==> config.mk <==
export PLATFORM = ihp-sg13g2
export DESIGN_NAME = uart_rx_flat
export DESIGN_NICKNAME = d
export VERILOG_FILES = /design/src/rtl/uart_rx_if.sv /design/src/rtl/uart_rx.sv /design/src/flat_wrapper.sv
export SDC_FILE = /design/constraint.sdc
export NUM_CORES = 1
export LEC_CHECK = 0
export ABC_AREA = 1
export BUFFER_PORTS_ARGS = -buffer_cell sg13g2_buf_1
export CAP_MARGIN = 20
export CORE_ASPECT_RATIO = 1.25
export CORE_MARGIN = 20
export CORE_UTILIZATION = 40
export CTS_CLUSTER_SIZE = 7
export DETAILED_ROUTE_END_ITERATION = 6
export MAX_ROUTING_LAYER = Metal4
export PLACE_DENSITY = 0.62
export SETUP_SLACK_MARGIN = 0.1
export SYNTH_ARGS = -nofsm -noshare
export SYNTH_HDL_FRONTEND = slang
export SYNTH_SLANG_ARGS = --single-unit
==> constraint.sdc <==
create_clock -name clk -period 1.3 [get_ports clk]
set_input_delay 0 -clock clk [delete_from_list [all_inputs] [get_ports clk]]
set_output_delay 0 -clock clk [all_outputs]
set_load 0.02 [all_outputs]
==> src/rtl/uart_rx_if.sv <==
// uart_rx_if: word handshake between the UART receiver and its sink.
//   data_to_sink    : received word, held stable while valid_to_sink is high
//   valid_to_sink   : a word is pending for the sink
//   ready_from_sink : sink takes the word on a cycle where both are high
// master = receiver side, slave = consumer side.
interface uart_rx_if #(
  parameter int DATA_WIDTH = 8
);
  logic [DATA_WIDTH-1:0] data_to_sink;
  logic                  valid_to_sink;
  logic                  ready_from_sink;

  modport master (
    output data_to_sink,
    output valid_to_sink,
    input  ready_from_sink
  );

  modport slave (
    input  data_to_sink,
    input  valid_to_sink,
    output ready_from_sink
  );
endinterface

==> src/rtl/uart_rx.sv <==
// uart_rx: 8N1-style UART receiver. The serial line is synchronised, the
// start bit is qualified at mid-bit, and each data bit and the stop bit are
// sampled at mid-bit. Completed words go to the sink over a valid/ready
// handshake.
// Ports:
//   clk       : system clock, rising edge
//   rstn      : asynchronous active-low reset
//   rx_sig    : serial input, asynchronous, idle high
//   sink      : uart_rx_if master (data_to_sink / valid_to_sink / ready_from_sink)
//   frame_err : 1-cycle pulse when the stop bit is sampled low
//   overrun   : 1-cycle pulse when a word completes while the previous one is pending
module uart_rx #(
  parameter int DATA_WIDTH = 8,
  parameter int BAUD_RATE  = 115200,
  parameter int CLK_FREQ   = 100_000_000
) (
  input  logic     clk,
  input  logic     rstn,
  input  logic     rx_sig,
  uart_rx_if.master sink,
  output logic     frame_err,
  output logic     overrun
);

  localparam int PULSE_WIDTH      = CLK_FREQ / BAUD_RATE;
  localparam int HALF_PULSE_WIDTH = PULSE_WIDTH / 2;
  localparam int CNT_W            = $clog2(PULSE_WIDTH) + 1;
  localparam int BIT_W            = $clog2(DATA_WIDTH) + 1;

  localparam logic [CNT_W-1:0] HALF_LOAD = CNT_W'(HALF_PULSE_WIDTH - 1);
  localparam logic [CNT_W-1:0] FULL_LOAD = CNT_W'(PULSE_WIDTH - 1);
  localparam logic [BIT_W-1:0] LAST_BIT  = BIT_W'(DATA_WIDTH - 1);

  typedef enum logic [2:0] {
    IDLE  = 3'd0,
    START = 3'd1,
    DATA  = 3'd2,
    STOP  = 3'd3,
    BRK   = 3'd4
  } state_t;

  state_t                state_q, state_d;
  logic [CNT_W-1:0]      cnt_q, cnt_d;
  logic [BIT_W-1:0]      bit_q, bit_d;
  logic [DATA_WIDTH-1:0] shift_q, shift_d;
  logic [DATA_WIDTH-1:0] data_q, data_d;
  logic                  valid_q, valid_d;
  logic                  frame_err_q, frame_err_d;
  logic                  overrun_q, overrun_d;
  logic                  sync1_q, rx_s_q;
  logic                  accept;

  // Two-flop synchroniser; resets to the idle line level so no false start
  // is seen when reset is released.
  always_ff @(posedge clk or negedge rstn) begin
    if (!rstn) begin
      sync1_q <= 1'b1;
      rx_s_q  <= 1'b1;
    end else begin
      sync1_q <= rx_sig;
      rx_s_q  <= sync1_q;
    end
  end

  assign accept = valid_q & sink.ready_from_sink;

  always_comb begin
    state_d     = state_q;
    cnt_d       = cnt_q;
    bit_d       = bit_q;
    shift_d     = shift_q;
    data_d      = data_q;
    valid_d     = valid_q & ~accept;
    frame_err_d = 1'b0;
    overrun_d   = 1'b0;

    case (state_q)
      IDLE: begin
        if (!rx_s_q) begin
          state_d = START;
          cnt_d   = HALF_LOAD;
        end
      end

      START: begin
        if (cnt_q != '0) begin
          cnt_d = cnt_q - CNT_W'(1);
        end else if (!rx_s_q) begin
          state_d = DATA;
          cnt_d   = FULL_LOAD;
          bit_d   = '0;
        end else begin
          // Line went back high before mid start bit: treat as a glitch.
          state_d = IDLE;
        end
      end

      DATA: begin
        if (cnt_q != '0) begin
          cnt_d = cnt_q - CNT_W'(1);
        end else begin
          // LSB arrives first, so shift right and insert at the MSB.
          shift_d = {rx_s_q, shift_q[DATA_WIDTH-1:1]};
          cnt_d   = FULL_LOAD;
          if (bit_q == LAST_BIT) begin
            state_d = STOP;
          end else begin
            bit_d = bit_q + BIT_W'(1);
          end
        end
      end

      STOP: begin
        if (cnt_q != '0) begin
          cnt_d = cnt_q - CNT_W'(1);
        end else if (rx_s_q) begin
          // Leaving at mid stop bit keeps half a bit of margin for the next start.
          state_d = IDLE;
          if (!valid_q || accept) begin
            data_d  = shift_q;
            valid_d = 1'b1;
          end else begin
            overrun_d = 1'b1;
          end
        end else begin
          frame_err_d = 1'b1;
          state_d     = BRK;
        end
      end

      BRK: begin
        // Hold here through a break / stuck-low line so only one error is flagged.
        if (rx_s_q) begin
          state_d = IDLE;
        end
      end

      default: begin
        state_d = IDLE;
      end
    endcase
  end

  always_ff @(posedge clk or negedge rstn) begin
    if (!rstn) begin
      state_q     <= IDLE;
      cnt_q       <= '0;
      bit_q       <= '0;
      shift_q     <= '0;
      data_q      <= '0;
      valid_q     <= 1'b0;
      frame_err_q <= 1'b0;
      overrun_q   <= 1'b0;
    end else begin
      state_q     <= state_d;
      cnt_q       <= cnt_d;
      bit_q       <= bit_d;
      shift_q     <= shift_d;
      data_q      <= data_d;
      valid_q     <= valid_d;
      frame_err_q <= frame_err_d;
      overrun_q   <= overrun_d;
    end
  end

  assign sink.data_to_sink  = data_q;
  assign sink.valid_to_sink = valid_q;
  assign frame_err          = frame_err_q;
  assign overrun            = overrun_q;

endmodule

==> src/flat_wrapper.sv <==
// flat-port wrapper written by rule: the top's interface ports become plain ports
module uart_rx_flat 
#(
  parameter int DATA_WIDTH = 8,
  parameter int BAUD_RATE  = 115200,
  parameter int CLK_FREQ   = 100_000_000
)
  (clk, rstn, rx_sig, frame_err, overrun, sink_data_to_sink, sink_valid_to_sink, sink_ready_from_sink);
  uart_rx_if #(.DATA_WIDTH(DATA_WIDTH)) sink_i ();
  input  logic clk;
  input  logic rstn;
  input  logic rx_sig;
  output logic frame_err;
  output logic overrun;
  output wire logic [$bits(sink_i.data_to_sink)-1:0] sink_data_to_sink;
  output wire logic [$bits(sink_i.valid_to_sink)-1:0] sink_valid_to_sink;
  input wire logic [$bits(sink_i.ready_from_sink)-1:0] sink_ready_from_sink;
  assign sink_data_to_sink = sink_i.data_to_sink;
  assign sink_valid_to_sink = sink_i.valid_to_sink;
  assign sink_i.ready_from_sink = sink_ready_from_sink;
  uart_rx #(.DATA_WIDTH(DATA_WIDTH), .BAUD_RATE(BAUD_RATE), .CLK_FREQ(CLK_FREQ)) u_core (.clk(clk), .rstn(rstn), .rx_sig(rx_sig), .sink(sink_i), .frame_err(frame_err), .overrun(overrun));
endmodule
==> results of run 1 <==
-- power by group through the flow --
stage / clock network [W] / logic, W / registers (W)
final: 0.000586 / 0.000695 / 0.00191
after global placement: 0 / 0.000605 / 0.00193
after CTS: 0.000607 / 0.000656 / 0.00191
after detailed placement: 0 / 0.000606 / 0.00193
after floorplan: 0 / 0.000462 / 0.00192
after global routing: 0.000652 / 0.000779 / 0.00193
-- cells in the mapped netlist --
master | number | area, um2
o21ai_1 | 33 | 299.4
nor2b_1 | 2 | 18.14
inv_2 | 1 | 7.258
nand2b_1 | 2 | 18.14
dfrbpq_1 | 39 | 1911
nand3_1 | 3 | 27.22
buf_8 | 2 | 47.17
nor2_1 | 14 | 101.6
xnor2_1 | 2 | 29.03
a21o_1 | 2 | 25.40
buf_2 | 1 | 9.072
nand4_1 | 3 | 32.66
nor4_1 | 1 | 10.89
nor3_2 | 1 | 16.33
nand2_1 | 55 | 399.2
nor3_1 | 8 | 72.58
inv_1 | 29 | 157.9
nor2_2 | 2 | 21.77
a21oi_1 | 9 | 81.65
nand2_2 | 1 | 10.89
buf_4 | 1 | 14.52
-- timing repair --
item                       4_1_cts  5_1_grt
setup buffers                    9        1
resized for setup               25       12
setup endpoints to repair       26       33
hold buffers                     2        0
hold endpoints to repair         2        0
pin swaps                        9        8
-- stage by stage --
stage | total power, W | utilization | area [um2] | setup slack (ns)
2_1_floorplan | 0.002380 | - | 3342 | -0.07743
3_5_place_dp | 0.002538 | 0.4433 | 3534 | -0.03267
3_3_place_gp | 0.002535 | 0.4433 | 3534 | 0.009397
6_report | 0.003195 | 0.5014 | 3997 | 0.05227
4_1_cts | 0.003172 | 0.4941 | 3939 | 0.01364
5_1_grt | 0.003359 | 0.5014 | 3997 | -0.02226
-- sequential cells by signal (all words and copies together) (netlist names) --
signal and count:
u_core.overrun 1, u_core.sync1_q 1, u_core.frame_err 1, u_core.sink.valid_to_sink 1, u_core.state_q 3, u_core.bit_q 4, u_core.cnt_q 11, u_core.rx_s_q 1
u_core.sink.data_to_sink 8, u_core.shift_q 8
-- kinds of logic (layout without fill, tap and decap cells) --
family / after synthesis / in the layout / share of synthesized area
AND/OR/NAND/NOR: 92 / 92 / 0.2203
AO/OA/AOI/OAI: 44 / 44 / 0.1227
flip-flops: 39 / 39 / 0.5770
buffers and inverters: 34 / 94 / 0.07123
XOR/XNOR: 2 / 2 / 0.008767
-- final cells by class --
type	count	area (um2)	area share
repair buffers	48	468.1	0.1171
inverters	30	170.6	0.04267
clock buffers	15	174.2	0.04358
multi-input cells	138	1263	0.3159
clock inverters	1	5.443	0.001362
flip-flops and latches	39	1916	0.4793
-- routing by layer --
layer   part of all wire  routed length [um]  GRT usage  up-vias
Metal1                 -                   -          -      826
Metal2              0.55                2897     0.1144      660
Metal3              0.42                2223    0.07169       30
Metal4             0.024                 125          0        0
Metal5                 0                   0          -        -
-- worst paths after layout --
path,startpoint,end,slack (ns),cells after the start
worst max-delay path,u_core.cnt_q[0],u_core.sink.data_to_sink[2],0.05,10
worst min-delay path,rstn,u_core.rx_s_q,0.07,1
worst max register to register,u_core.cnt_q[0],u_core.sink.data_to_sink[2],0.05,10
worst min register to register,u_core.sync1_q,u_core.rx_s_q,0.19,0
max in group asynchronous,rstn,u_core.sink.data_to_sink[6],0.85,3
min in group clk,u_core.sync1_q,u_core.rx_s_q,0.19,0
==> results.md, run 1 <==
- Status: finished clean
- CTS tree: built
- Cell area after synthesis: 0.003311 mm2
- # IOs: 15
- Cell Chain, Critical Path: nor2_2 -> nand4_1 -> nor3_2 -> nand3_1 -> buf_4 -> inv_4 -> nand4_1 -> buf_2 -> buf_2 -> o21ai_1
- Final hold viol count: 0
- Combinational cell fraction of total power: 0.217
- Overall routing resource usage: 0.06289
- Yosys reg bits: 39
- Well Taps: 0
- Longest Clk Path Bufs: 2
- Min cycle time layout: 1.248 ns
- Crit end category: flip-flop
- CTS clock-pin slew for the worst setup and hold paths: 0.04 ns
- Setup crit start kind: flip-flop
- CTS Buf Count: 9
- CP max-delay cell: dfrbpq_2
- Register area share after synthesis: 0.5770
- First-pass DRT Iterations: 4
- Largest net degree at the start of global routing: 9
- DR vias: 1516
- Syn Inst Count: 211
- Worst clock skew: 0.003672 ns
- Peak Freq: 801.5 MHz
- Worst hold slack: 0.06765 ns
- Final period util: 0.9598
- Routed WL per cell: 19.35 um
- RSZ-0062 raised after global routing: yes
- Required time worst endpoint: 1.40 ns
- Placed Cells: 243
- Die H: 141.7 um
- Syn_nets: 215
- Hpwl dp: 3.656 mm
- Slew @ Worst Pin: 0.2976 ns
- Synthesis warning total: 1
- Syn Area/Cell: 15.69 um2
- H-tree depth: 3
- Worst-Skew Late Latency: 0.23 ns
- Fillers: 492
- Setup TNS: 0 ns
- Vias in the first global route: 1558
- Gpl congestion: 0.5728
- Lkg Pwr: 263.1 nW
- Switching share of power: 0.2493
- Relative slew slack: 0.8813
- Psw: 0.0007966 W
- Crit-path max FO: 4
- Crit Path Category: flip-flop to flip-flop
- Non-filler instance count after layout: 271
- Crit-path leading delay family: simple AND/OR/NAND/NOR gates
- Post-layout net count: 270
- Buf/Inv on CP: 4
- Final setup viols: 0
- Slowest Stage Delay on Critical Path: 0.19 ns
- Pins over their fanout limit: 0
- Max_cap viols: 0
- Congestion Overflow GR: 0
- Internal power: 0.002399 W
- Die ar.: 0.01720 mm2
- Number of core rows: 26
- Clk pwr share: 0.183
- Initial DRC Count: 66
- Routed Antenna Nets: 0
- Area Overhead vs Synth: 20.71%
- CTS root buf: buf_4
- Part of the power in registers: 0.599
- Initial Util: 0.4153
- Via-to-Cell Ratio: 5.594
- Share of cells above drive strength 1: 0.2030
- Max IR drop VDD: 6.263 mV
- First-pass GRT wire length: 8.625 mm
- Most frequent cells in the layout: nand2_1 (41), buf_1 (39), dfrbpq_1 (36)
- Routed wire length: 5.245 mm
- Antenna Cells: 0
- Initial antenna violation count: 0
- Most common cell after layout, fill and taps aside: nand2_1
- Crit path DAT: 1.34 ns
- Chip Width: 121.4 um
- Power Density: 799.4 mW/mm2
- Core Footprint: 0.007972 mm2
- Drc violations: 0
- Final max-slew violation count: 0
- Clock sinks: 39
- Distinct cells, synth: 21
- IO buf count: 14
- Worst Hold Class: primary input to asynchronous set/reset pin
Power figures use the tool's default switching activity.
==> inputs of run 2 (changes only) <==
--- a/config.mk
+++ b/config.mk
@@ -10,11 +10,11 @@
 export CAP_MARGIN = 20
 export CORE_ASPECT_RATIO = 1.25
 export CORE_MARGIN = 20
-export CORE_UTILIZATION = 40
+export CORE_UTILIZATION = 52
 export CTS_CLUSTER_SIZE = 7
 export DETAILED_ROUTE_END_ITERATION = 6
 export MAX_ROUTING_LAYER = Metal4
-export PLACE_DENSITY = 0.62
+export PLACE_DENSITY = 0.77
 export SETUP_SLACK_MARGIN = 0.1
 export SYNTH_ARGS = -nofsm -noshare
 export SYNTH_HDL_FRONTEND = slang
==> run 2 against run 1 <==
Net effect: final cell count rose by 0.74%; register-to-register slack lost 0.03 ns; clock power shrank 2%; power decreased by 1.0%; critical path type unchanged.
==> results.md, run 2 (synthesized netlist as in run 1, its figures left out) <==
- CTS Buf Count: 9
- Routed WL per cell: 18.03 um
- Routed wire length: 4.923 mm
- Worst-Skew Late Latency: 0.22 ns
- Max IR drop VDD: 6.916 mV
- Hold worst-path end: u_core.overrun
- Initial Util: 0.5605
- Sequential cell area: 0.001916 mm2
- Core Footprint: 0.005908 mm2
- Post-layout net count: 272
- Congestion Overflow GR: 0
- RSZ-0062 raised after global routing: yes
- Lkg Pwr: 137.4 nW
- CP max-delay cell: dfrbpq_2
- Dpl ws: -0.09585 ns
- Worst setup startpoint: u_core.cnt_q[1]
- CTS clock-pin slew for the worst setup and hold paths: 0.04 ns
- Most frequent cells in the layout: buf_1 (44), nand2_1 (40), dfrbpq_1 (36)
- # IOs: 15
- HP Start: sink_ready_from_sink
- Crit Path Category: flip-flop to flip-flop
- Number of core rows: 22
- Share of cells above drive strength 1: 0.1832
- Placed Cells: 243
- Via-to-Cell Ratio: 5.414
- Status: finished clean
- Well Taps: 0
- Overall routing resource usage: 0.07320
- Hpwl dp: 3.502 mm
- Reg2reg path depth: 11
- Reg2reg end: u_core.cnt_q[3]
- Final setup viols: 0
- Chip Width: 111.4 um
- Min setup slack post-route: 0.01997 ns
- CTS root buf: buf_4
- Slew @ Worst Pin: 0.2336 ns
- Fillers: 305
- Crit end category: flip-flop
- Reg2Reg Setup Slack: 0.02 ns
- IO buf count: 14
- Initial antenna violation count: 0
- Area of the multi-input gates: 0.001254 mm2
- DR vias: 1478
- Die H: 129.2 um
- H-tree depth: 3
- Final period util: 0.9846
- Longest Clk Path Bufs: 2
- Worst hold slack: 0.03541 ns
- Crit-path max FO: 7
- Gpl congestion: 0.5886
- Worst Hold Class: primary input to flip-flop
- Most frequent CP cell: buf_1
- Routed Antenna Nets: 0
- Antenna Cells: 0
- Cell Chain, Critical Path: nor2_2 -> nand4_1 -> nor3_2 -> buf_1 -> buf_1 -> nand4_1 -> buf_1 -> nand3_1 -> buf_4 -> nand2_2 -> o21ai_1
- Slowest Stage Delay on Critical Path: 0.19 ns
- Final hold viol count: 0
- Largest net degree at the start of global routing: 9
- Peak Freq: 781.2 MHz
- Initial DRC Count: 56
- Drc violations: 0
- Total power: 0.003163 W
- Setup crit start kind: flip-flop
- Crit path DAT: 1.38 ns
- Most common cell after layout, fill and taps aside: buf_1
- WHS Path Cells: 3
- Non-filler instance count after layout: 273
- First-pass GRT wire length: 8.035 mm
- Buf/Inv on CP: 4
- Area Overhead vs Synth: 20.55%
- First-pass DRT Iterations: 4
- Biggest register: u_core.cnt_q
- Clock sinks: 39
- CTS tree: built
- Power Density: 792.5 mW/mm2
- Vias in the first global route: 1518
- RR Startpoint: u_core.cnt_q[1]
- Crit-path leading delay family: simple AND/OR/NAND/NOR gates
- Min cycle time layout: 1.280 ns
- Max_cap viols: 0
- Required time worst endpoint: 1.40 ns
- Die ar.: 0.01439 mm2
- Pins over their fanout limit: 0
- Final max-slew violation count: 0
- Max FFs per register: 11
- Core Util, Final: 0.6757
- Relative slew slack: 0.9068
- Worst clock skew: 0.005163 ns
==> run 2: changes by cell type in the layout (fill, tap and decap cells not counted), sizes merged <==
cell         previous run  this run
buf                    61        64
dlygate4sd3             2         1
==> run 2: worst reg2reg max path, stage by stage (launching register included) <==
cell and delay [ns]:
dfrbpq_2 0.19, nor2_2 0.06, nand4_1 0.14, nor3_2 0.11, buf_1 0.09, buf_1 0.07, nand4_1 0.10, buf_1 0.10
nand3_1 0.06, buf_4 0.13, nand2_2 0.05, o21ai_1 0.04
==> run 2: worst max path at each step <==
stage	slack [ns]	endpoint	depth (start not counted)
after floorplan	-0.08	u_core.sink.data_to_sink[3]	10
after global placement	0.02	u_core.sink.data_to_sink[3]	8
after detailed placement	-0.1	u_core.sink.data_to_sink[4]	8
after CTS	0.03	u_core.sink.data_to_sink[4]	10
after global routing	-0.10	u_core.sink.data_to_sink[4]	10
final	0.02	u_core.cnt_q[3]	11
==> run 2: per-stage QoR <==
stage / setup TNS (ns) / cell area (um2)
after floorplan: -1.044 / 3342
after detailed placement: -0.7372 / 3542
after global routing: -1.942 / 3992
after global placement: 0 / 3542
final: 0 / 3992
after CTS: 0 / 3859
==> run 2: metal layers <==
layer	track usage	share of wire	routed length, um	up-vias
Metal5	-	0	0	-
Metal4	0	0.010	49	0
Metal3	0.07823	0.41	2002	12
Metal2	0.1394	0.58	2871	639
Metal1	-	-	-	827
==> run 2: layout make-up <==
| class | instances | share of cell area |
|---|---|---|
| clock buffers | 15 | 0.04364 |
| clock inverters | 1 | 0.001364 |
| inverters | 30 | 0.04273 |
| multi-input cells | 138 | 0.3141 |
| flip-flops and latches | 39 | 0.4800 |
| repair buffers | 50 | 0.1182 |
==> run 2: power by group <==
group	internal, W	switching, W
Sequential	0.00183	0.0000785
Combinational	0.000251	0.000424
Clock	0.000307	0.000269
Total	0.00239	0.000771
==> run 2: what timing repair did <==
item / 4_1_cts / 5_1_grt
endpoints found under the hold margin: 1 / 0
pin swaps: 4 / 9
setup buffers: 8 / 5
gates resized for setup: 11 / 21
gates cloned: 0 / 0
endpoints found under the setup margin: 33 / 35
hold buffers: 1 / 0
==> inputs of run 3 (changes only) <==
==> constraint.sdc (replaced) <==
create_clock -name clk -period 1 [get_ports clk]
set_input_delay 0 -clock clk [delete_from_list [all_inputs] [get_ports clk]]
set_output_delay 0 -clock clk [all_outputs]
set_load 0.02 [all_outputs]
==> run 3 against run 2 <==
Net effect: the run now ends with negative setup slack unresolved; first-iteration DRC count increased by 46%; non-clock buffer count rose by 37; worst hold slack gained 0.017 ns; sequential power rose by 28%; combinational power up 78%; count of clock-buffer cells in the layout is 1 lower; largest cell class unchanged; design area rose by 9.5%; register-to-register slack worse by 0.30 ns; sequential cell count unchanged; via count rose by 14%; core utilization is 6.4 points higher; sequential share of layout area decreased by 4.2 points.
==> results.md, run 3 (synthesized netlist as in run 1, its figures left out) <==
- Core Footprint: 0.005908 mm2
- Worst clock skew: 0.005397 ns
- Final max-slew violation count: 0
- Setup TNS: -8.318 ns
- Clock sinks: 39
- Max IR drop VDD: 15.24 mV
- Most frequent cells in the layout: buf_1 (74), dfrbpq_1 (37), nand2_1 (36)
- IO buf count: 14
- Longest Clk Path Bufs: 2
- Min setup slack post-route: -0.2818 ns
- Area Overhead vs Synth: 31.95%
- Worst-Skew Late Latency: 0.22 ns
- Crit-path leading delay family: simple AND/OR/NAND/NOR gates
- First-pass DRT Iterations: 4
- Power Density: 1005 mW/mm2
- Initial antenna violation count: 0
- Slowest Stage Delay on Critical Path: 0.19 ns
- Final setup viols: 37
- Cell Chain, Critical Path: nor2_2 -> nand4_1 -> nor3_2 -> buf_2 -> nand4_1 -> buf_1 -> buf_2 -> buf_1 -> o21ai_1
- Die H: 129.2 um
- Routed wire length: 6.138 mm
- Initial DRC Count: 82
- Placed Cells: 285
- Routed Antenna Nets: 0
- # IOs: 15
- Overall routing resource usage: 0.09261
- Gpl congestion: 0.5882
- Crit end category: flip-flop
- Core Util, Final: 0.7396
- Failing checks: negative setup slack
- CTS clock-pin slew for the worst setup and hold paths: 0.04 ns
- H-tree depth: 3
- DR vias: 1683
- First-pass GRT wire length: 10.22 mm
- Chip Width: 111.4 um
- Crit path DAT: 1.37 ns
- CTS root buf: buf_4
- Crit-path max FO: 4
- Drc violations: 0
- Required time worst endpoint: 1.09 ns
- Initial Util: 0.5605
- Hpwl dp: 4.195 mm
- RSZ-0062 raised after global routing: yes
- Antenna Cells: 0
- Number of core rows: 22
- Worst hold slack: 0.05251 ns
- Congestion Overflow GR: 0
- Max FFs per register: 11
- Max_cap viols: 0
- Final hold viol count: 0
- Buf/Inv on CP: 4
- Relative slew slack: 0.8966
- Biggest register: u_core.cnt_q
- Die ar.: 0.01439 mm2
- Pins over their fanout limit: 0
- Routed WL per cell: 19.86 um
- Via-to-Cell Ratio: 5.447
- Final period util: 1.282
- CP max-delay cell: dfrbpq_2
- Slew @ Worst Pin: 0.2594 ns
- CTS tree: built
- Most common cell after layout, fill and taps aside: buf_1
- Worst Hold Class: primary input to flip-flop
- Largest net degree at the start of global routing: 9
- Peak Freq: 780.2 MHz
- Setup crit start kind: flip-flop
- Vias in the first global route: 1696
- Non-filler instance count after layout: 309
- Post-layout net count: 309
- Well Taps: 0
- Min cycle time layout: 1.282 ns
- Crit Path Category: flip-flop to flip-flop
- Share of cells above drive strength 1: 0.2071
- Dpl ws: -0.2712 ns
- CTS Buf Count: 9
- Lkg Pwr: 125.2 nW
- Status: finished, violations left
-- run 3: final cells by class --
cell class              count  area [um2]
clock buffers              14       166.9
clock inverters             1       5.443
fillers                   264        1539
inverters                  30       166.9
multi-input cells         138        1290
flip-flops and latches     39        1914
repair buffers             87       825.6
-- run 3: final timing paths --
path / depth (start not counted) / to / slack, ns / startpoint
max: 9 / u_core.sink.valid_to_sink / -0.28 / u_core.cnt_q[1]
min: 3 / u_core.overrun / 0.05 / sink_ready_from_sink
max reg2reg: 9 / u_core.sink.valid_to_sink / -0.28 / u_core.cnt_q[1]
min reg2reg: 0 / u_core.rx_s_q / 0.20 / u_core.sync1_q
max in group asynchronous: 2 / u_core.cnt_q[1] / 0.56 / rstn
min in group asynchronous: 1 / u_core.shift_q[6] / 0.11 / rstn
-- run 3: stage by stage --
step	power (W)	instance area, um2
6_report	0.004391	4369
5_1_grt	0.004623	4369
4_1_cts	0.004334	4286
3_5_place_dp	0.003512	3923
3_3_place_gp	0.003487	3923
2_1_floorplan	0.003094	3342
-- run 3: worst register-to-register path, stage by stage, from the launching register on --
cell      delay [ns]
dfrbpq_2        0.19
nor2_2          0.06
nand4_1         0.14
nor3_2          0.11
buf_2           0.11
nand4_1         0.18
buf_1           0.12
buf_2           0.08
buf_1           0.07
o21ai_1         0.09
-- run 3: power by group --
group	internal (W)	total, W	switching (W)
sequential	0.00238	0.00245	0.0000658
combinational	0.000486	0.00120	0.000711
clock	0.000389	0.000747	0.000359
total	0.00326	0.00439	0.00114
-- run 3: routing by layer --
metal / global-route usage / wire length, um / up-vias
Metal5: - / 0 / -
Metal4: 0.001391 / 207 / 0
Metal3: 0.08074 / 2274 / 43
Metal2: 0.2003 / 3656 / 740
Metal1: - / - / 900
-- run 3: repair_timing --
item	CTS	global route
hold buffers	1	0
setup endpoints to repair	37	37
endpoints found under the hold margin	1	0
setup buffers	6	2
pin swaps	8	8
gates resized for setup	24	13
